Note: the PDK is modified. The flow below ran on ASAP7 with modified .lib files, in which the cells' delays, pin capacitances and power were randomly rescaled. The results are therefore not those of the original ASAP7. The other PDK files (.lef, .gds, wire RC) are unchanged.

<file path="src/rtl/meas_sequencer.sv">
// Frequency meter sequencer: counts input edges over repeated gate windows, stores
// four samples per block, hands the block to the averaging engine and publishes the result.
module meas_sequencer #(
    parameter int GATE_CYCLES = 100_000_000,
    parameter int CW          = 25,
    parameter int AVG_TIMEOUT = 64
) (
    input  logic          clk,
    input  logic          reset,
    input  logic          enable,
    input  logic          sig_edge,
    output logic          sample_wr_en,
    output logic [1:0]    sample_wr_addr,
    output logic [CW-1:0] sample_wr_data,
    output logic          avg_active,
    input  logic          avg_done,
    input  logic [CW-1:0] avg_in,
    output logic [CW-1:0] freq_out,
    output logic          freq_valid,
    output logic          busy,
    output logic          overflow,
    output logic          avg_error
);

    localparam int GW = $clog2(GATE_CYCLES);
    localparam int TW = $clog2(AVG_TIMEOUT + 1);
    localparam logic [GW-1:0] GATE_LAST = GW'(GATE_CYCLES - 1);
    localparam logic [TW-1:0] TMO_LAST  = TW'(AVG_TIMEOUT - 1);
    localparam logic [CW-1:0] CNT_MAX   = {CW{1'b1}};

    typedef enum logic [2:0] {
        IDLE    = 3'd0,
        GATE    = 3'd1,
        STORE   = 3'd2,
        AVERAGE = 3'd3,
        PUBLISH = 3'd4
    } state_t;

    state_t        state_r, state_s;
    logic [GW-1:0] gate_cnt_r, gate_cnt_s;
    logic [CW-1:0] edge_cnt_r, edge_cnt_s;
    logic [1:0]    wr_ptr_r, wr_ptr_s;
    logic [TW-1:0] tmo_cnt_r, tmo_cnt_s;
    logic          ovf_block_r, ovf_block_s;

    logic          wr_en_s;
    logic [1:0]    wr_addr_s;
    logic [CW-1:0] wr_data_s;
    logic          avg_active_s;
    logic [CW-1:0] freq_out_s;
    logic          freq_valid_s;
    logic          busy_s;
    logic          overflow_s;
    logic          avg_error_s;

    // Next-state, counter and output decode; outputs are computed one cycle ahead and registered.
    always_comb begin
        state_s      = state_r;
        gate_cnt_s   = gate_cnt_r;
        edge_cnt_s   = edge_cnt_r;
        wr_ptr_s     = wr_ptr_r;
        tmo_cnt_s    = tmo_cnt_r;
        ovf_block_s  = ovf_block_r;
        wr_en_s      = 1'b0;
        wr_addr_s    = 2'd0;
        wr_data_s    = {CW{1'b0}};
        avg_active_s = 1'b0;
        freq_out_s   = freq_out;
        freq_valid_s = 1'b0;
        overflow_s   = overflow;
        avg_error_s  = avg_error;

        case (state_r)
            IDLE: begin
                if (enable) begin
                    state_s    = GATE;
                    gate_cnt_s = {GW{1'b0}};
                    edge_cnt_s = {CW{1'b0}};
                end else begin
                    state_s = IDLE;
                end
            end

            GATE: begin
                if (!enable) begin
                    // Abort discards the partial window and restarts the block at slot 0.
                    state_s    = IDLE;
                    gate_cnt_s = {GW{1'b0}};
                    edge_cnt_s = {CW{1'b0}};
                    wr_ptr_s   = 2'd0;
                end else begin
                    gate_cnt_s = gate_cnt_r + GW'(1);
                    if (sig_edge && (edge_cnt_r == CNT_MAX)) begin
                        overflow_s  = 1'b1;
                        ovf_block_s = 1'b1;
                    end else if (sig_edge) begin
                        edge_cnt_s = edge_cnt_r + CW'(1);
                    end else begin
                        edge_cnt_s = edge_cnt_r;
                    end
                    if (gate_cnt_r == GATE_LAST) begin
                        state_s   = STORE;
                        wr_en_s   = 1'b1;
                        wr_addr_s = wr_ptr_r;
                        wr_data_s = edge_cnt_s;
                    end else begin
                        state_s = GATE;
                    end
                end
            end

            STORE: begin
                wr_ptr_s = wr_ptr_r + 2'd1;
                if (wr_ptr_r == 2'd3) begin
                    state_s      = AVERAGE;
                    tmo_cnt_s    = {TW{1'b0}};
                    avg_active_s = 1'b1;
                end else begin
                    state_s    = GATE;
                    gate_cnt_s = {GW{1'b0}};
                    edge_cnt_s = {CW{1'b0}};
                end
            end

            AVERAGE: begin
                if (avg_done) begin
                    state_s      = PUBLISH;
                    freq_out_s   = avg_in;
                    freq_valid_s = 1'b1;
                end else if (tmo_cnt_r == TMO_LAST) begin
                    state_s     = PUBLISH;
                    avg_error_s = 1'b1;
                end else begin
                    state_s      = AVERAGE;
                    tmo_cnt_s    = tmo_cnt_r + TW'(1);
                    avg_active_s = 1'b1;
                end
            end

            PUBLISH: begin
                // An overflowed block keeps the flag up through the following block.
                overflow_s  = ovf_block_r;
                ovf_block_s = 1'b0;
                if (enable) begin
                    state_s    = GATE;
                    gate_cnt_s = {GW{1'b0}};
                    edge_cnt_s = {CW{1'b0}};
                end else begin
                    state_s = IDLE;
                end
            end

            default: begin
                state_s = IDLE;
            end
        endcase

        busy_s = (state_s != IDLE);
    end

    // State, counters and registered outputs with synchronous reset.
    always_ff @(posedge clk) begin
        if (reset) begin
            state_r        <= IDLE;
            gate_cnt_r     <= {GW{1'b0}};
            edge_cnt_r     <= {CW{1'b0}};
            wr_ptr_r       <= 2'd0;
            tmo_cnt_r      <= {TW{1'b0}};
            ovf_block_r    <= 1'b0;
            sample_wr_en   <= 1'b0;
            sample_wr_addr <= 2'd0;
            sample_wr_data <= {CW{1'b0}};
            avg_active     <= 1'b0;
            freq_out       <= {CW{1'b0}};
            freq_valid     <= 1'b0;
            busy           <= 1'b0;
            overflow       <= 1'b0;
            avg_error      <= 1'b0;
        end else begin
            state_r        <= state_s;
            gate_cnt_r     <= gate_cnt_s;
            edge_cnt_r     <= edge_cnt_s;
            wr_ptr_r       <= wr_ptr_s;
            tmo_cnt_r      <= tmo_cnt_s;
            ovf_block_r    <= ovf_block_s;
            sample_wr_en   <= wr_en_s;
            sample_wr_addr <= wr_addr_s;
            sample_wr_data <= wr_data_s;
            avg_active     <= avg_active_s;
            freq_out       <= freq_out_s;
            freq_valid     <= freq_valid_s;
            busy           <= busy_s;
            overflow       <= overflow_s;
            avg_error      <= avg_error_s;
        end
    end

endmodule

</file>
<file path="config.mk">
export PLATFORM = asap7
export DESIGN_NAME = meas_sequencer
export DESIGN_NICKNAME = d
export VERILOG_FILES = /design/src/rtl/meas_sequencer.sv
export SDC_FILE = /design/constraint.sdc
export NUM_CORES = 1
export LEC_CHECK = 0
export ABC_AREA = 0
export BUFFER_PORTS_ARGS = -buffer_cell BUFx2_ASAP7_75t_R
export CAP_MARGIN = 20
export CORE_MARGIN = 1.2
export CORE_UTILIZATION = 30
export CORNER = TC
export CTS_BUF_LIST = BUFx16f_ASAP7_75t_R
export CTS_CLUSTER_DIAMETER = 40
export DETAILED_ROUTE_END_ITERATION = 8
export PLACE_DENSITY = 0.55
export REMOVE_ABC_BUFFERS = 1
export SYNTH_ARGS = -nofsm -noshare
export SYNTH_HDL_FRONTEND = slang
export SYNTH_SLANG_ARGS = --single-unit
export TC_NLDM_LIB_FILES = /design/modified/asap7sc7p5t_AO_RVT_TT_nldm_211120.lib /design/modified/asap7sc7p5t_INVBUF_RVT_TT_nldm_220122.lib /design/modified/asap7sc7p5t_OA_RVT_TT_nldm_211120.lib /design/modified/asap7sc7p5t_SIMPLE_RVT_TT_nldm_211120.lib /design/modified/asap7sc7p5t_SEQ_RVT_TT_nldm_220123.lib
</file>
<file path="constraint.sdc">
# times in ps, capacitances in fF
create_clock -name clk -period 350 [get_ports clk]
set_input_delay 52.5 -clock clk [delete_from_list [all_inputs] [get_ports clk]]
set_output_delay 52.5 -clock clk [all_outputs]
set_load 2 [all_outputs]
</file>
<file path="asap7_excerpts/config.mk">
# Excerpt of asap7/config.mk
# The design's config.mk overrides what is set with ?=.
export DONT_USE_CELLS          = *x1p*_ASAP7* *xp*_ASAP7*
export DONT_USE_CELLS          += SDF* ICG*
export IO_PLACER_H             ?= M4
export IO_PLACER_V             ?= M5
export MIN_ROUTING_LAYER       ?= M2
export MIN_CLK_ROUTING_LAYER   ?= M4
export MAX_ROUTING_LAYER       ?= M7
</file>
<file path="asap7_excerpts/tech.lef">
# Excerpt of asap7/lef/asap7_tech_1x_201209.lef
LAYER M1
  TYPE ROUTING ;
  DIRECTION VERTICAL ;
  PITCH 0.036 ;
  WIDTH 0.018 ;
END M1
LAYER M2
  TYPE ROUTING ;
  DIRECTION HORIZONTAL ;
  WIDTH 0.018 ;
  PITCH 0.045 0.036 ;
END M2
LAYER M3
  TYPE ROUTING ;
  DIRECTION VERTICAL ;
  PITCH 0.036 ;
  WIDTH 0.018 ;
END M3
LAYER M4
  TYPE ROUTING ;
  DIRECTION HORIZONTAL ;
  PITCH 0.048 ;
  WIDTH 0.024 ;
END M4
LAYER M5
  TYPE ROUTING ;
  DIRECTION VERTICAL ;
  PITCH 0.048 ;
  WIDTH 0.024 ;
END M5
LAYER M6
  TYPE ROUTING ;
  DIRECTION HORIZONTAL ;
  PITCH 0.064 ;
  WIDTH 0.032 ;
END M6
LAYER M7
  TYPE ROUTING ;
  DIRECTION VERTICAL ;
  PITCH 0.064 ;
  WIDTH 0.032 ;
  TYPE ROUTING ;
  DIRECTION VERTICAL ;
END M7
# Excerpt of asap7/lef/asap7sc7p5t_28_R_1x_220121a.lef
SITE asap7sc7p5t
  CLASS CORE ;
  SIZE 0.054 BY 0.270 ;
END asap7sc7p5t
</file>
<file path="asap7_excerpts/setRC.tcl">
# Excerpt of asap7/setRC.tcl
# Resistance in kohm and capacitance in fF, per um of wire. Final timing uses extracted values instead.
set_layer_rc -layer M2 -resistance 4.62311E-02 -capacitance 1.84542E-01
set_layer_rc -layer M3 -resistance 3.63251E-02 -capacitance 1.53955E-01
set_layer_rc -layer M4 -resistance 2.03083E-02 -capacitance 1.89434E-01
set_layer_rc -layer M5 -resistance 1.93005E-02 -capacitance 1.71593E-01
set_layer_rc -layer M6 -resistance 1.18619E-02 -capacitance 1.76146E-01
set_layer_rc -layer M7 -resistance 1.25311E-02 -capacitance 1.47030E-01
set_wire_rc -signal -resistance 3.23151E-02 -capacitance 1.73323E-01
set_wire_rc -clock -resistance 5.13971E-02 -capacitance 1.44549E-01
</file>
<file path="asap7_excerpts/modified/cells.lib">
/* Modified .lib (not the original ASAP7 values) */
/* An excerpt, not the whole library; the values are the modified ones that the flow read. Cells:
   for some kinds of gate, the type with the most total area after synthesis of the first run. It
   also covers part of the worst setup path after synthesis of the first run. Some of that path's
   arcs have their delay table, with only the index points near the path's slews and loads. Where
   several tables fit an arc's edges, the slowest sets its delay; tables that set no delay on this
   path are left out. Further tables are examples, with their first few index points only. Units and
   nominal conditions, the same in each file, are given once. Everything else is left out. */
/* /design/modified/asap7sc7p5t_AO_RVT_TT_nldm_211120.lib (modified) */
library (asap7sc7p5t_AO_RVT_TT_nldm_211120) {
  delay_model : table_lookup;
  capacitive_load_unit (1,ff);
  leakage_power_unit : "1pW";
  time_unit : "1ps";
  voltage_unit : "1V";
  nom_voltage : 0.7;
  lu_table_template (delay_template_7x7_x1) {
    variable_1 : input_net_transition;
    variable_2 : total_output_net_capacitance;
  }
  power_lut_template (power_template_7x7_x1) {
    variable_1 : input_transition_time;
    variable_2 : total_output_net_capacitance;
  }
  cell (AO21x1_ASAP7_75t_R) {
    area : 0.08748;
    leakage_power () {
      value : 236.599;
    }
    pin (Y) {
      direction : output;
      function : "(A1 * A2) + (B)";
      timing () {
        related_pin : "A1";
        timing_sense : positive_unate;
        timing_type : combinational;
        cell_rise (delay_template_7x7_x1) {
          index_1 ("5, 10");
          index_2 ("0.72, 1.44, 2.88");
          values ( \
            "8.91911, 10.6697, 13.8507", \
            "9.51175, 11.2615, 14.4396" \
          );
        }
      }
      internal_power () {
        related_pin : "B";
        when : "(!A1 * !A2)";
        rise_power (power_template_7x7_x1) {
          index_1 ("5, 10, 20");
          index_2 ("0.72, 1.44, 2.88");
          values ( \
            "0.177887, 0.185022, 0.190863", \
            "0.170565, 0.177297, 0.183353", \
            "0.163391, 0.169065, 0.176708" \
          );
        }
      }
    }
    pin (A1) {
      direction : input;
      capacitance : 0.650549;
    }
    pin (A2) {
      direction : input;
      capacitance : 0.666923;
    }
    pin (B) {
      direction : input;
      capacitance : 0.667762;
    }
  }
}
/* /design/modified/asap7sc7p5t_INVBUF_RVT_TT_nldm_220122.lib (modified) */
library (asap7sc7p5t_INVBUF_RVT_TT_nldm_211120) {
  lu_table_template (delay_template_7x7_x1) {
    variable_1 : input_net_transition;
    variable_2 : total_output_net_capacitance;
  }
  cell (BUFx2_ASAP7_75t_R) {
    area : 0.0729;
    leakage_power () {
      value : 253.752;
    }
    pin (Y) {
      direction : output;
      function : "A";
    }
    pin (A) {
      direction : input;
      capacitance : 0.635792;
    }
  }
  cell (BUFx3_ASAP7_75t_R) {
    area : 0.08748;
    pin (Y) {
      direction : output;
      function : "A";
      timing () {
        related_pin : "A";
        timing_sense : positive_unate;
        timing_type : combinational;
        cell_fall (delay_template_7x7_x1) {
          index_1 ("10, 20");
          index_2 ("5.76, 11.52");
          values ( \
            "15.5671, 19.8376", \
            "17.9026, 22.0647" \
          );
        }
      }
    }
    pin (A) {
      direction : input;
      capacitance : 0.749212;
    }
  }
  cell (INVx1_ASAP7_75t_R) {
    area : 0.04374;
    leakage_power () {
      value : 102.829;
    }
    pin (Y) {
      direction : output;
      function : "!A";
      timing () {
        related_pin : "A";
        timing_sense : negative_unate;
        timing_type : combinational;
        cell_rise (delay_template_7x7_x1) {
          index_1 ("5, 10");
          index_2 ("0.72, 1.44, 2.88");
          values ( \
            "4.76593, 6.79046, 10.7471", \
            "6.00256, 8.01497, 11.9459" \
          );
        }
      }
    }
    pin (A) {
      direction : input;
      capacitance : 0.60133;
    }
  }
}
/* /design/modified/asap7sc7p5t_OA_RVT_TT_nldm_211120.lib (modified) */
library (asap7sc7p5t_OA_RVT_TT_nldm_211120) {
  lu_table_template (delay_template_7x7_x1) {
    variable_1 : input_net_transition;
    variable_2 : total_output_net_capacitance;
  }
  power_lut_template (power_template_7x7_x1) {
    variable_1 : input_transition_time;
    variable_2 : total_output_net_capacitance;
  }
  cell (OA211x2_ASAP7_75t_R) {
    area : 0.11664;
    leakage_power () {
      value : 226.578;
    }
    pin (Y) {
      direction : output;
      function : "(A1 * B * C) + (A2 * B * C)";
      timing () {
        related_pin : "A1";
        timing_sense : positive_unate;
        timing_type : combinational;
        cell_rise (delay_template_7x7_x1) {
          index_1 ("5, 10, 20");
          index_2 ("1.44, 2.88, 5.76");
          values ( \
            "14.5876, 16.9091, 20.7851", \
            "15.3689, 17.6933, 21.5648", \
            "17.0851, 19.4011, 23.2612" \
          );
        }
      }
      internal_power () {
        related_pin : "C";
        when : "(!A1 * A2 * B)";
        rise_power (power_template_7x7_x1) {
          index_1 ("5, 10");
          index_2 ("1.44, 2.88, 5.76");
          values ( \
            "0.288273, 0.297742, 0.30984", \
            "0.285253, 0.294935, 0.307865" \
          );
        }
      }
    }
    pin (A1) {
      direction : input;
      capacitance : 0.600353;
    }
    pin (A2) {
      direction : input;
      capacitance : 0.635797;
    }
    pin (B) {
      direction : input;
      capacitance : 0.484389;
    }
    pin (C) {
      direction : input;
      capacitance : 0.497478;
    }
  }
}
/* /design/modified/asap7sc7p5t_SIMPLE_RVT_TT_nldm_211120.lib (modified) */
library (asap7sc7p5t_SIMPLE_RVT_TT_nldm_211120) {
  lu_table_template (delay_template_7x7_x1) {
    variable_1 : input_net_transition;
    variable_2 : total_output_net_capacitance;
  }
  cell (AND2x2_ASAP7_75t_R) {
    area : 0.08748;
    pin (Y) {
      direction : output;
      function : "(A * B)";
      timing () {
        related_pin : "B";
        timing_sense : positive_unate;
        timing_type : combinational;
        cell_rise (delay_template_7x7_x1) {
          index_1 ("5, 10");
          index_2 ("1.44, 2.88, 5.76");
          values ( \
            "15.8977, 18.8598, 24.0199", \
            "17.2544, 20.2109, 25.3527" \
          );
        }
      }
    }
    pin (A) {
      direction : input;
      capacitance : 0.536492;
    }
    pin (B) {
      direction : input;
      capacitance : 0.584217;
    }
  }
  cell (AND3x1_ASAP7_75t_R) {
    area : 0.08748;
    leakage_power () {
      value : 121.92;
    }
    pin (Y) {
      direction : output;
      function : "(A * B * C)";
    }
    pin (A) {
      direction : input;
      capacitance : 0.654628;
    }
    pin (B) {
      direction : input;
      capacitance : 0.613847;
    }
    pin (C) {
      direction : input;
      capacitance : 0.613042;
    }
  }
  cell (NAND2x1_ASAP7_75t_R) {
    area : 0.08748;
    leakage_power () {
      value : 153.276;
    }
    pin (Y) {
      direction : output;
      function : "(!A) + (!B)";
      timing () {
        related_pin : "A";
        timing_sense : negative_unate;
        timing_type : combinational;
        cell_rise (delay_template_7x7_x1) {
          index_1 ("5, 10, 20");
          index_2 ("0.72, 1.44");
          values ( \
            "6.33003, 8.13819", \
            "7.37642, 9.24394", \
            "9.60793, 11.4402" \
          );
        }
      }
    }
    pin (A) {
      direction : input;
      capacitance : 1.41596;
    }
    pin (B) {
      direction : input;
      capacitance : 1.41617;
    }
  }
  cell (NOR2x1_ASAP7_75t_R) {
    area : 0.08748;
    leakage_power () {
      value : 94.3722;
    }
    pin (Y) {
      direction : output;
      function : "(!A * !B)";
      timing () {
        related_pin : "A";
        timing_sense : negative_unate;
        timing_type : combinational;
        cell_rise (delay_template_7x7_x1) {
          index_1 ("5, 10");
          index_2 ("0.72, 1.44");
          values ( \
            "7.31197, 9.52236", \
            "8.49657, 10.7244" \
          );
        }
      }
    }
    pin (A) {
      direction : input;
      capacitance : 1.00136;
    }
    pin (B) {
      direction : input;
      capacitance : 1.01718;
    }
  }
  cell (OR2x6_ASAP7_75t_R) {
    area : 0.17496;
    pin (Y) {
      direction : output;
      function : "(A) + (B)";
      timing () {
        related_pin : "B";
        timing_sense : positive_unate;
        timing_type : combinational;
        cell_fall (delay_template_7x7_x1) {
          index_1 ("20, 40");
          index_2 ("2.88, 5.76");
          values ( \
            "26.1665, 28.668", \
            "30.5012, 33.0136" \
          );
        }
      }
    }
    pin (A) {
      direction : input;
      capacitance : 1.4133;
    }
    pin (B) {
      direction : input;
      capacitance : 1.39406;
    }
  }
  cell (OR3x1_ASAP7_75t_R) {
    area : 0.08748;
    leakage_power () {
      value : 238.075;
    }
    pin (Y) {
      direction : output;
      function : "(A) + (B) + (C)";
    }
    pin (A) {
      direction : input;
      capacitance : 0.822198;
    }
    pin (B) {
      direction : input;
      capacitance : 0.768756;
    }
    pin (C) {
      direction : input;
      capacitance : 0.769154;
    }
  }
  cell (OR4x1_ASAP7_75t_R) {
    area : 0.10206;
    pin (Y) {
      direction : output;
      function : "(A) + (B) + (C) + (D)";
      timing () {
        related_pin : "C";
        timing_sense : positive_unate;
        timing_type : combinational;
        cell_fall (delay_template_7x7_x1) {
          index_1 ("20, 40, 80");
          index_2 ("2.88, 5.76");
          values ( \
            "43.7523, 53.4721", \
            "47.1266, 56.827", \
            "52.7951, 62.7251" \
          );
        }
      }
    }
    pin (A) {
      direction : input;
      capacitance : 0.828683;
    }
    pin (B) {
      direction : input;
      capacitance : 0.767078;
    }
    pin (C) {
      direction : input;
      capacitance : 0.76141;
    }
    pin (D) {
      direction : input;
      capacitance : 0.788452;
    }
  }
  cell (XOR2x2_ASAP7_75t_R) {
    area : 0.16038;
    leakage_power () {
      value : 519.27;
    }
    pin (Y) {
      direction : output;
      function : "(A * !B) + (!A * B)";
      timing () {
        related_pin : "B";
        timing_sense : negative_unate;
        timing_type : combinational;
        when : "A";
        cell_rise (delay_template_7x7_x1) {
          index_1 ("10, 20, 40");
          index_2 ("1.44, 2.88");
          values ( \
            "24.3352, 27.0265", \
            "26.795, 29.4859", \
            "30.9671, 33.7048" \
          );
        }
      }
    }
    pin (A) {
      direction : input;
      capacitance : 1.105;
    }
    pin (B) {
      direction : input;
      capacitance : 1.16644;
    }
  }
}
/* /design/modified/asap7sc7p5t_SEQ_RVT_TT_nldm_220123.lib (modified) */
library (asap7sc7p5t_SEQ_RVT_TT_nldm_220123) {
  lu_table_template (delay_template_7x7) {
    variable_1 : input_net_transition;
    variable_2 : total_output_net_capacitance;
  }
  power_lut_template (passive_power_template_7x1) {
    variable_1 : input_transition_time;
  }
  cell (DFFHQNx1_ASAP7_75t_R) {
    area : 0.2916;
    leakage_power () {
      value : 321.632;
    }
    pin (QN) {
      direction : output;
      function : "IQN";
      timing () {
        related_pin : "CLK";
        timing_sense : non_unate;
        timing_type : rising_edge;
        cell_fall (delay_template_7x7) {
          index_1 ("5, 10, 20");
          index_2 ("2.88, 5.76, 11.52");
          values ( \
            "35.9564, 43.5364, 56.1217", \
            "37.0167, 44.597, 57.1791", \
            "39.0121, 46.5943, 59.1809" \
          );
        }
      }
    }
    pin (CLK) {
      direction : input;
      capacitance : 0.507968;
      internal_power () {
        when : "(!D * !QN)";
        fall_power (passive_power_template_7x1) {
          index_1 ("5, 10");
          values ( \
            "0.677128, 0.673078" \
          );
        }
      }
    }
    pin (D) {
      direction : input;
      capacitance : 0.59794;
    }
    ff (IQN,IQNN) {
      clocked_on : "CLK";
      next_state : "!D";
    }
  }
}
</file>
# results with the modified .lib
# Yosys cells after proc, flatten, opt, wreduce, memory -nomap -nowiden

Index checks and enable logic that the tools add are counted.

Flip-flop bits (word level): 123
Input port bits: 30
Output and inout bits: 58
Logic and storage cells: 90

Add/subtract/negate cells: 4
Equality and inequality tests: 16
Muxes and demuxes: 33
Bitwise operators: 5
Reductions and logical operators: 17

Operator list:

| cell                  | count |
|---|---|
| $mux 25               | 5 |
| $mux 27               | 3 |
| $pmux 27 s3           | 1 |
| $pmux 25 s3           | 1 |
| $add 27x1->27 const B | 1 |
| $eq 27x27->1 const B  | 1 |
| $add 25x1->25 const B | 1 |
| $eq 25x25->1 const B  | 1 |
| $mux 7                | 3 |
| $ne 2x2->1 const B    | 7 |
| $pmux 7 s2            | 1 |
| $pmux 3 s4            | 1 |
| $reduce_and 3->1      | 3 |
| $mux 1                | 8 |
| $mux 2                | 4 |
| $add 7x1->7 const B   | 1 |
| $eq 7x6->1 const B    | 1 |
| $eq 3x2->1 const B    | 2 |
| $mux 3                | 2 |
| $pmux 1 s2            | 3 |
| $reduce_bool 2->1     | 3 |
| $reduce_bool 3->1     | 2 |
| $not 1->1             | 5 |
| $pmux 2 s2            | 1 |
| 12 further kinds      | 14 |

# Logic depth before layout (Yosys ltp)

Gate-level depths: netlist of the first run.

Depth after elaboration: 5
Gate-level depth with buffers: 8
Depth with buffers taken out: 7

# Worst setup path after synthesis of the first run

No wires, ideal clock.

Kind: register to register
Start: register gate_cnt_r[2]
End: register gate_cnt_r[20]
Setup time: 9.1 ps
Data arrival time: 277.0 ps
Data required time: 340.9 ps
Slack: 63.9 ps
Cell stages (with the launch flop): 8
Buffers on the path: 1
Period minus slack after synthesis: 286.1 ps
Cells stage by stage: DFFHQNx1 -> OR4x1 -> OR5x2 -> OR2x6 -> OR5x1 -> BUFx3 -> XOR2x2 -> AND2x2

Word-level cells in the longest chain between the ends: 3

RTL lines:

| item                   | line | RTL |
|---|---|---|
| start, declared        | 40   | `logic [GW-1:0] gate_cnt_r, gate_cnt_s;` |
| start signal, assigned | 165  | `gate_cnt_r <= {GW{1'b0}};` |
| start signal, assigned | 181  | `gate_cnt_r <= gate_cnt_s;` |
| $add 27x1->27          | 92   | `gate_cnt_s = gate_cnt_r + GW'(1);` |
| $mux 27                | 85   | `if (!enable) begin` |
| $pmux 27 s3            | 73   | `case (state_r)` |

No other way between the ends.
A chain may end at the register's enable or synchronous reset.

# Worst setup path in the final report of the first run

Same ends and word-level chain as after synthesis.

# Use of the excerpt's cells after synthesis of the first run

Instances and area:

| cell type        | count | area of all instances (µm²) |
|---|---|---|
| DFFHQNx1         | 123   | 35.867 |
| AO21x1           | 52    | 4.549 |
| OA211x2          | 36    | 4.199 |
| INVx1            | 90    | 3.937 |
| AND3x1           | 37    | 3.237 |
| OR3x1            | 35    | 3.062 |
| AND2x2           | 28    | 2.449 |
| NAND2x1          | 27    | 2.362 |
| BUFx2            | 29    | 2.114 |
| OR4x1            | 20    | 2.041 |
| XOR2x2           | 12    | 1.925 |
| NOR2x1           | 15    | 1.312 |
| OR2x6            | 1     | 0.175 |
| BUFx3            | 1     | 0.087 |
| other types (17) | 112   | 13.457 |
| total            | 618   | 80.773 |

# Slew, load and delay along the worst setup path after synthesis of the first run

No wires, ideal clock.

Kind: register to register
Clock arrival at the launching flip-flop: 0.0 ps

Arcs:

| cell type | timing arc | transitions  | input slew (ps) | fanout | load (fF) | arc delay (ps) | output arrival (ps) |
|---|---|---|---|---|---|---|---|
| DFFHQNx1  | CLK to QN  | rise to fall | 0.0             | 4      | 4.76      | 39.8           | 39.8 |
| OR4x1     | C to Y     | fall to fall | 28.6            | 5      | 3.98      | 48.9           | 88.8 |
| OR5x2     | E to Y     | fall to fall | 31.5            | 6      | 5.05      | 63.3           | 152.0 |
| OR2x6     | B to Y     | fall to fall | 29.5            | 5      | 3.71      | 28.9           | 181.0 |
| OR5x1     | E to Y     | fall to fall | 11.1            | 1      | 0.75      | 41.3           | 222.3 |
| BUFx3     | A to Y     | fall to fall | 14.5            | 6      | 6.21      | 16.9           | 239.2 |
| XOR2x2    | B to Y     | fall to rise | 11.8            | 1      | 0.58      | 23.2           | 262.4 |
| AND2x2    | B to Y     | rise to rise | 6.6             | 1      | 0.60      | 14.6           | 277.0 |

Data arrival time: 277.0 ps
Data required time: 340.9 ps
Slack: 63.9 ps

# results with the modified .lib
==> run summary, run 1 <==
status - finished, final reports clean
post-synthesis sequential area ratio - 0.444
Syn Inst Count - 618
M4 Use GR - 0.0221
largest cells by area after synthesis - DFFHQNx1 44%, AO21x1 5.6%, OA211x2 5.2%, INVx1 4.9%, OAI21x1 4.3%
max-cap violations - 0
setup tns final - 0 ps
combinational family with the most area after synthesis - simple AND/OR/NAND/NOR gates
Placeable Area - 265 sq um
vias - 5,494
largest area contributor in the netlist - DFFHQNx1
most common cell after layout, fill and taps aside - DFFHQNx1
XOR/XNOR share of the synthesized area - 0.0377
Pleak - 161 nW
CP Launch Type - flop
maximum vdd drop - 6640 uV
Post-CTS Setup Bufs - 0
Clock Sinks - 123
PD cells - 12,500 nW/um^2
Pint - 0.950 mW
WL M4 - 112 um
min Tclk post-route - 317 ps
Synth Register Bits - 123
area grow syn2layout - 20.0%
die area - 354 sq um
M2 WL - 680 um
Compound-Gate Fraction of Synth Area - 0.214
RSZ-0062 raised after global routing - false
Hold Fails Final Rpt - 0
busiest layer in global routing - M2
Rel. slew slack - 0.611
post-detail-place hpwl - 1.10 mm
dpl cell area - 89.2 sq um
Initial DRC Count - 87
vias per cell - 6.58
Setup-failing EPs final - 0
most frequent cells in the layout - 123 x DFFHQNx1, 90 x INVx1, 87 x BUFx2
GRT M2 Usage - 0.130
post-synthesis simple-gate area fraction - 0.228
largest net degree at the start of global routing - 39
Crit Path Max Fanout - 6
share of cells above drive strength 1 - 0.336
final core occ - 0.366
H-tree depth - 4
count of cells resized by post-cts repair - 0
Arrival @ worst endpoint - 345 ps
worst-skew pair later-pin latency - 44 ps
width of the chip - 18.8 um
Reg power frac - 0.422
drt pass-1 iters - 4
synthesized cell area - 80.8 sq um
antenna cells - 0
adder-cell area share of the yosys netlist - 0
Min-Delay Path Class - in -> reg
Combinational Power Share - 0.039
hold-fix buffers at CTS - 0
clock buffer depth - 2
Final #Nets - 733
Setup Crit Path Kind - reg -> reg
synthesis warning total - 1
crit path capture type - flop
M3 wire length - 723 um
Site Rows - 60
Worst Max-Slew Pin Slew - 125 ps
Synth top area share - 0.444
GRT overflow - 0
Post-Route Skew - 10.1 ps
Sw Pwr - 0.259 mW
Critical Path RT - 379 ps
M3 layer usage reported by global route - 0.104
final WL - 1.58 mm
Synth Area per Inst - 0.131 sq um
hold slack - 26.5 ps
routed length per instance - 1.90 um
post-route ant nets - 0
number of remaining DRC errors - 0
die height - 18.8 um
Fmax - 3.16 GHz
first-pass GRT wire length - 2.56 mm
Clock Power Share - 0.540
CTS tree - done
CTS Buf Count - 17
Unique masters post-synth - 31
number of port buffers - 87
I/O Pins - 88
clock slew at reported path FFs - 8 ps
vias in the first global route - 5,235
gr usage total - 0.0558
root cell of the clock tree - BUFx16f
final instance area - 96.9 sq um
gpl congestion - 0.535
Final Max Slew Viols - 0
period utilisation layout - 0.904
switching share of power - 0.214
Initial Utilization - 0.305
state kept, by name (all words and copies together) (netlist names):
name / count
avg_active: 1
avg_error: 1
busy: 1
edge_cnt_r: 25
freq_out: 25
freq_valid: 1
gate_cnt_r: 27
overflow: 1
ovf_block_r: 1
sample_wr_addr: 2
sample_wr_data: 25
sample_wr_en: 1
state_r: 3
tmo_cnt_r: 7
wr_ptr_r: 2
worst max-delay path, cell delays in order (launching register included):
cell      delay [ps]
DFFHQNx1          42
OR4x1             51
OR5x2             65
OR2x6             30
OR5x1             66
XOR2x2            32
AND2x2            15
per-layer routing:
layer | vias to the layer above | share of wire
M7 | - | 0
M6 | 0 | 0
M5 | 0 | 0.042
M4 | 77 | 0.071
M3 | 215 | 0.46
M2 | 2908 | 0.43
M1 | 2294 | -
layout make-up:
class,count,area (sq um)
Sequential cell,123,35.9
Fill cell,1287,168
Inverter,90,3.94
Timing Repair Buffer,96,7.13
Tap cell,120,3.50
Clock buffer,21,6.74
Multi-Input combinational cell,375,38.8
Clock inverter,10,0.962
power groups by stage:
stage	registers (mW)	logic, mW	clock network, mW
after floorplan	0.519	0.0308	0
after global placement	0.518	0.0472	0
after detailed placement	0.518	0.0472	0
after CTS	0.510	0.0473	0.660
after global routing	0.509	0.0492	0.675
final	0.510	0.0468	0.652
path summary, 6_finish.rpt:
check | start | cells after the start | slack [ps] | end
worst max-delay path | gate_cnt_r[2] | 6 | 33 | gate_cnt_r[20]
worst min-delay path | avg_in[11] | 2 | 27 | freq_out[11]
worst max register to register | gate_cnt_r[2] | 6 | 33 | gate_cnt_r[20]
worst min register to register | gate_cnt_r[22] | 1 | 31 | gate_cnt_r[22]
logic make-up (layout without fill, tap and decap cells):
kind of cell           Yosys count  count (layout)
buffers and inverters          120             217
XOR/XNOR                        19              19
AO/OA/AOI/OAI                  158             158
AND/OR/NAND/NOR                198             198
flip-flops                     123             123
through the flow:
stage          power [mW]  setup slack (ps)  instances
6_report             1.21              33.5        835
5_1_grt              1.23              28.6        835
4_1_cts              1.22              36.4        835
3_5_place_dp        0.565              38.7        804
3_3_place_gp        0.565              40.0        804
2_1_floorplan       0.550              50.1        588
cells in the mapped netlist, drive strengths merged:
cell type / count
AND2: 28
AND3: 38
AND4: 6
AND5: 2
AO21: 52
AO221: 2
AO32: 5
AO33: 1
AOI21: 11
AOI211: 6
AOI221: 1
BUF: 30
DFFHQN: 123
INV: 90
NAND2: 27
NOR2: 15
NOR3: 4
OA21: 12
OA211: 36
OAI21: 30
OAI22: 2
OR2: 15
OR3: 35
OR4: 20
OR5: 8
XNOR2: 7
XOR2: 12
No activity file was read; power rests on OpenSTA's default activity.
==> inputs of run 2 (changes only) <==
==> constraint.sdc (replaced) <==
# times in ps, capacitances in fF
create_clock -name clk -period 410 [get_ports clk]
set_input_delay 61.5 -clock clk [delete_from_list [all_inputs] [get_ports clk]]
set_output_delay 61.5 -clock clk [all_outputs]
set_load 2 [all_outputs]
# results with the modified .lib
==> run summary, run 2 (synthesis results as in run 1) <==
routed length per instance - 1.91 um (+0.86%)
CP Depth - 7 (+1)
first-pass GRT wire length - 2.51 mm (-2.0%)
min Tclk post-route - 330 ps (+13.7 ps)
antenna cells - 0 (unchanged)
RSZ-0062 raised after global routing - false
Hold Path Cell Cnt - 1 (-1)
maximum vdd drop - 5470 uV (-18%)
dpl cell area - 88.7 sq um (-0.59%)
Initial Utilization - 0.305 (unchanged)
Reg power frac - 0.418 (-0.004)
cells along the critical path - OR4x1 -> OR5x2 -> INVx1 -> AND4x1 -> NAND2x1 -> INVx1 -> AND3x1
die height - 18.8 um (unchanged)
total power - 1.04 mW (-14%)
Site Rows - 60 (unchanged)
PD cells - 10,800 nW/um^2 (-13%)
Hold Fails Final Rpt - 0 (unchanged)
Worst Max-Slew Pin Slew - 124 ps (-0.524 ps)
switching share of power - 0.219 (+0.00544)
Final #Nets - 727 (-0.82%)
root cell of the clock tree - BUFx16f
GRT M2 Usage - 0.129 (-0.00108)
worst-skew pair later-pin latency - 42 ps (-2 ps)
largest net degree at the start of global routing - 39 (unchanged)
CTS tree - done
Top delay family on crit path - simple AND/OR/NAND/NOR gates
number of port buffers - 87 (unchanged)
number of remaining DRC errors - 0 (unchanged)
final core occ - 0.365 (about the same)
CP max stage delay - 65 ps (about the same)
cell occurring most often along the worst timing path - INVx1
Clock Sinks - 123 (unchanged)
crit path capture type - flop
gr usage total - 0.0550 (-0.000812)
Post-CTS Setup Bufs - 0 (unchanged)
final worst slack - 79.8 ps (+46.3 ps)
DP Cell Count - 798 (-0.75%)
slowest CP cell - OR5x2
post-detail-place hpwl - 1.07 mm (-2.2%)
Crit Path Max Fanout - 23 (+17)
hold-fix buffers at CTS - 0 (unchanged)
Rel. slew slack - 0.612 (+0.00164)
reg2reg setup slack - 80 ps (+46 ps)
Combinational Power Share - 0.036 (-0.003)
gpl congestion - 0.539 (+0.82%)
max reg flops - 27 (unchanged)
Clock Power Share - 0.546 (+0.006)
width of the chip - 18.8 um (unchanged)
Pint - 0.815 mW (-14%)
share of cells above drive strength 1 - 0.331 (-0.00468)
post-route ant nets - 0 (unchanged)
max-cap violations - 0 (unchanged)
busiest layer in global routing - M2
Setup-failing EPs final - 0 (unchanged)
Post-Route Skew - 7.94 ps (-2.16 ps)
Pleak - 160 nW (-0.73%)
area grow syn2layout - 19.9% (about the same)
I/O Pins - 88 (unchanged)
most frequent cells in the layout - 123 x DFFHQNx1, 90 x INVx1, 87 x BUFx2
CTS Buf Count - 17 (unchanged)
GRT overflow - 0 (unchanged)
die area - 354 sq um (unchanged)
Biggest register - gate_cnt_r
Finished Layout Cells - 830 (-0.60%)
Initial DRC Count - 76 (-13%)
M4 Use GR - 0.0207 (-0.00134)
Critical Path RT - 438 ps (+59 ps)
status - finished, final reports clean
M3 layer usage reported by global route - 0.102 (-0.00197)
final WL - 1.59 mm (+0.25%)
R2R depth - 7 (+1)
CP Launch Type - flop
Placeable Area - 265 sq um (unchanged)
Sw Pwr - 0.229 mW (-11%)
most common cell after layout, fill and taps aside - DFFHQNx1
final instance area - 96.8 sq um (about the same)
Arrival @ worst endpoint - 358 ps (+13 ps)
CP Buf/Inv Count - 2 (+2)
Fmax - 3.03 GHz (-4.1%)
vias in the first global route - 5,092 (-2.7%)
vias - 5,490 (-0.073%)
DP Worst Slack - 80.5 ps (+41.8 ps)
setup tns final - 0 ps (unchanged)
clock slew at reported path FFs - 8 ps (about the same)
clock buffer depth - 2 (unchanged)
period utilisation layout - 0.805 (-0.0991)
Final Max Slew Viols - 0 (unchanged)
Setup Crit Path Kind - reg -> reg
hold slack - 31.5 ps (+5.03 ps)
vias per cell - 6.61 (+0.53%)
H-tree depth - 4 (unchanged)
Min-Delay Path Class - reg -> reg
count of cells resized by post-cts repair - 0 (unchanged)
drt pass-1 iters - 4 (unchanged)
[run 2: worst paths after layout]
| kind | start | endpoint |
|---|---|---|
| max | gate_cnt_r[2] | sample_wr_data[5] |
| min | gate_cnt_r[22] | gate_cnt_r[22] |
| max reg2reg | gate_cnt_r[2] | sample_wr_data[5] |
| min reg2reg | gate_cnt_r[22] | gate_cnt_r[22] |
[run 2: area by class of cell]
cell class                      instances  area, sq um
Clock buffer                           21         6.74
Tap cell                              120         3.50
Clock inverter                         11         1.40
Sequential cell                       123         35.9
Inverter                               90         3.94
Fill cell                            1255          168
Multi-Input combinational cell        375         38.8
Timing Repair Buffer                   90         6.60
[run 2: worst reg2reg max path, delay by kind of cell (launching register included)]
kind / cells / stage delay (ps)
buf+inv: 2 / 67
simple gates: 5 / 210
flops: 1 / 42
[run 2: routing by layer]
layer | part of all wire | routed length [um] | vias up
M3 | 0.45 | 718 | 237
M5 | 0.043 | 68 | 0
M4 | 0.077 | 122 | 71
M7 | 0 | 0 | -
M1 | - | - | 2283
M2 | 0.43 | 678 | 2899
M6 | 0 | 0 | 0
[run 2: power groups by stage]
stage               registers [mW]  logic [mW]  clock network, mW
floorplan                    0.443      0.0263                  0
global placement             0.443      0.0381                  0
detailed placement           0.443      0.0380                  0
CTS                          0.437      0.0380              0.579
global route                 0.436      0.0395              0.590
finish                       0.436      0.0377              0.571
==> inputs of run 3 (changes only) <==
--- a/config.mk
+++ b/config.mk
@@ -14,7 +14,7 @@
 export CTS_BUF_LIST = BUFx16f_ASAP7_75t_R
 export CTS_CLUSTER_DIAMETER = 40
 export DETAILED_ROUTE_END_ITERATION = 8
-export PLACE_DENSITY = 0.55
+export PLACE_DENSITY = 0.57
 export REMOVE_ABC_BUFFERS = 1
 export SYNTH_ARGS = -nofsm -noshare
 export SYNTH_HDL_FRONTEND = slang
==> constraint.sdc (replaced) <==
# times in ps, capacitances in fF
create_clock -name clk -period 273 [get_ports clk]
set_input_delay 40.95 -clock clk [delete_from_list [all_inputs] [get_ports clk]]
set_output_delay 40.95 -clock clk [all_outputs]
set_load 2 [all_outputs]
# results with the modified .lib
==> run summary, run 3 (synthesis results as in run 1) <==
status - finished, final reports clean
CP Launch Type - flop
maximum vdd drop - 11,100 uV (+100%)
Worst setup startpoint - gate_cnt_r[3]
hold-fix buffers at CTS - 0 (unchanged)
worst-skew pair later-pin latency - 40 ps (-2 ps)
max reg flops - 27 (unchanged)
Pleak - 167 nW (+4.9%)
Final Max Slew Viols - 0 (unchanged)
FF/Latch Area - 35.9 sq um (unchanged)
routed length per instance - 1.83 um (-4.4%)
RSZ-0062 raised after global routing - false
min Tclk post-route - 268 ps (-62.2 ps)
antenna cells - 0 (unchanged)
R2R depth - 7 (unchanged)
width of the chip - 18.8 um (unchanged)
CTS Buf Count - 17 (unchanged)
clock slew at reported path FFs - 8 ps (about the same)
GRT overflow - 0 (unchanged)
post-route ant nets - 0 (unchanged)
post-detail-place hpwl - 1.12 mm (+4.1%)
vias in the first global route - 5,310 (+4.3%)
most frequent cells in the layout - 123 x DFFHQNx1, 93 x INVx1, 87 x BUFx2
largest net degree at the start of global routing - 39 (unchanged)
period utilisation layout - 0.982 (+0.176)
cells along the critical path - OR4x1 -> OR5x2 -> OR2x6 -> OR5x1 -> BUFx3 -> XOR2x2 -> AND2x2
Hold Path Cell Cnt - 2 (+1)
clock buffer depth - 2 (unchanged)
reg2reg start - gate_cnt_r[3]
M3 wire length - 749 um (+4.3%)
Critical Path RT - 303 ps (-135 ps)
Min-Delay Path Class - in -> reg
Site Rows - 60 (unchanged)
CP max stage delay - 57 ps (-8 ps)
die height - 18.8 um (unchanged)
dpl cell area - 91.3 sq um (+3.0%)
Biggest register - gate_cnt_r
reg2reg setup slack - 5 ps (-75 ps)
gpl congestion - 0.550 (+2.0%)
Top delay family on crit path - simple AND/OR/NAND/NOR gates
Post-Route Skew - 4.82 ps (-3.12 ps)
root cell of the clock tree - BUFx16f
Initial Utilization - 0.305 (unchanged)
most common cell after layout, fill and taps aside - DFFHQNx1
share of cells above drive strength 1 - 0.351 (+0.0196)
filler cell count - 1,255 (unchanged)
Arrival @ worst endpoint - 298 ps (-60 ps)
number of remaining DRC errors - 0 (unchanged)
Hold Fails Final Rpt - 0 (unchanged)
hold path start - avg_in[21]
gr usage total - 0.0546 (-0.000329)
Fmax - 3.73 GHz (+23%)
Post-CTS Setup Bufs - 0 (unchanged)
max-cap violations - 0 (unchanged)
area grow syn2layout - 21.5%
Final #Nets - 755 (+3.9%)
crit path capture type - flop
vias - 5,616 (+2.3%)
die area - 354 sq um (unchanged)
CP Buf/Inv Count - 1 (-1)
final WL - 1.57 mm (-1.4%)
CTS tree - done
Initial DRC Count - 118 (+55%)
Setup Crit Path Kind - reg -> reg
Placeable Area - 265 sq um (unchanged)
H-tree depth - 4 (unchanged)
Worst Max-Slew Pin Slew - 124 ps (-0.191 ps)
hold endpoint - freq_out[21]
I/O Pins - 88 (unchanged)
vias per cell - 6.56 (-0.81%)
Setup-failing EPs final - 0 (unchanged)
first-pass GRT wire length - 2.50 mm (about the same)
terminus of the critical flop-to-flop path - gate_cnt_r[20]
slowest CP cell - OR5x2
Clock Sinks - 123 (unchanged)
WL M4 - 114 um (-6.6%)
drt pass-1 iters - 3 (-1)
count of cells resized by post-cts repair - 0 (unchanged)
Multi-input gate area - 38.8 sq um (unchanged)
Crit Path Max Fanout - 6 (-74%)
PD cells - 15,100 nW/um^2 (+40%)
final instance area - 98.1 sq um (+1.3%)
final core occ - 0.370 (+0.00490)
Rel. slew slack - 0.613 (about the same)
number of port buffers - 87 (unchanged)
M2 WL - 640 um (-5.6%)
## run 3: cell types whose count changed in the layout (fill, tap and decap cells not counted), sizes merged
| cell | before | now |
|---|---|---|
| INV | 99 | 101 |
| CKINVDC | 2 | 0 |
| BUF | 111 | 137 |
## run 3: worst register-to-register path: cells and delay by family, from the launching register on
kind | cells | stage delay, ps
AND/OR/NAND/NOR | 5 | 183
flip-flops | 1 | 35
XOR/XNOR | 1 | 25
buffers and inverters | 1 | 17
## run 3: layout make-up
| class | instances | area share |
|---|---|---|
| multi-input combinational | 375 | 0.395 |
| sequential | 123 | 0.366 |
| timing repair buffer | 118 | 0.0941 |
| clock buffer | 19 | 0.0621 |
| inverter | 90 | 0.0401 |
| tap | 120 | 0.0357 |
| clock inverter | 11 | 0.00728 |
## run 3: power by group
part | internal [mW] | leakage (nW) | switching (mW)
sequential | 0.648 | 37.7 | 0.00468
clock | 0.491 | 19.5 | 0.274
combinational | 0.0296 | 110 | 0.0348
## run 3: routing by layer
metal | global-route usage | up-vias
M1 | - | 2337
M2 | 0.121 | 2995
M3 | 0.107 | 212
M4 | 0.0231 | 70
M5 | 0.0168 | 2
M6 | 0 | 0
M7 | 0 | -
## run 3: how the worst max path moves through the flow
stage                           to  slack [ps]  cells past startpoint
floorplan           gate_cnt_r[20]         -27                      6
global placement    gate_cnt_r[20]           7                      7
detailed placement  gate_cnt_r[20]           6                      7
CTS                 gate_cnt_r[20]           3                      7
global route        gate_cnt_r[20]         0.3                      7
finish              gate_cnt_r[20]           5                      7
## run 3: per-stage QoR
stage	TNS (ps)	hold slack, ps	power, mW	setup slack [ps]	std cells
floorplan	-547	30.3	0.705	-26.9	588
CTS	0	16.4	1.49	2.53	856
detailed placement	0	31.1	0.728	6.33	826
global route	0	17.9	1.51	0.278	856
global placement	0	31.2	0.728	6.97	826
finish	0	18.9	1.48	4.98	856
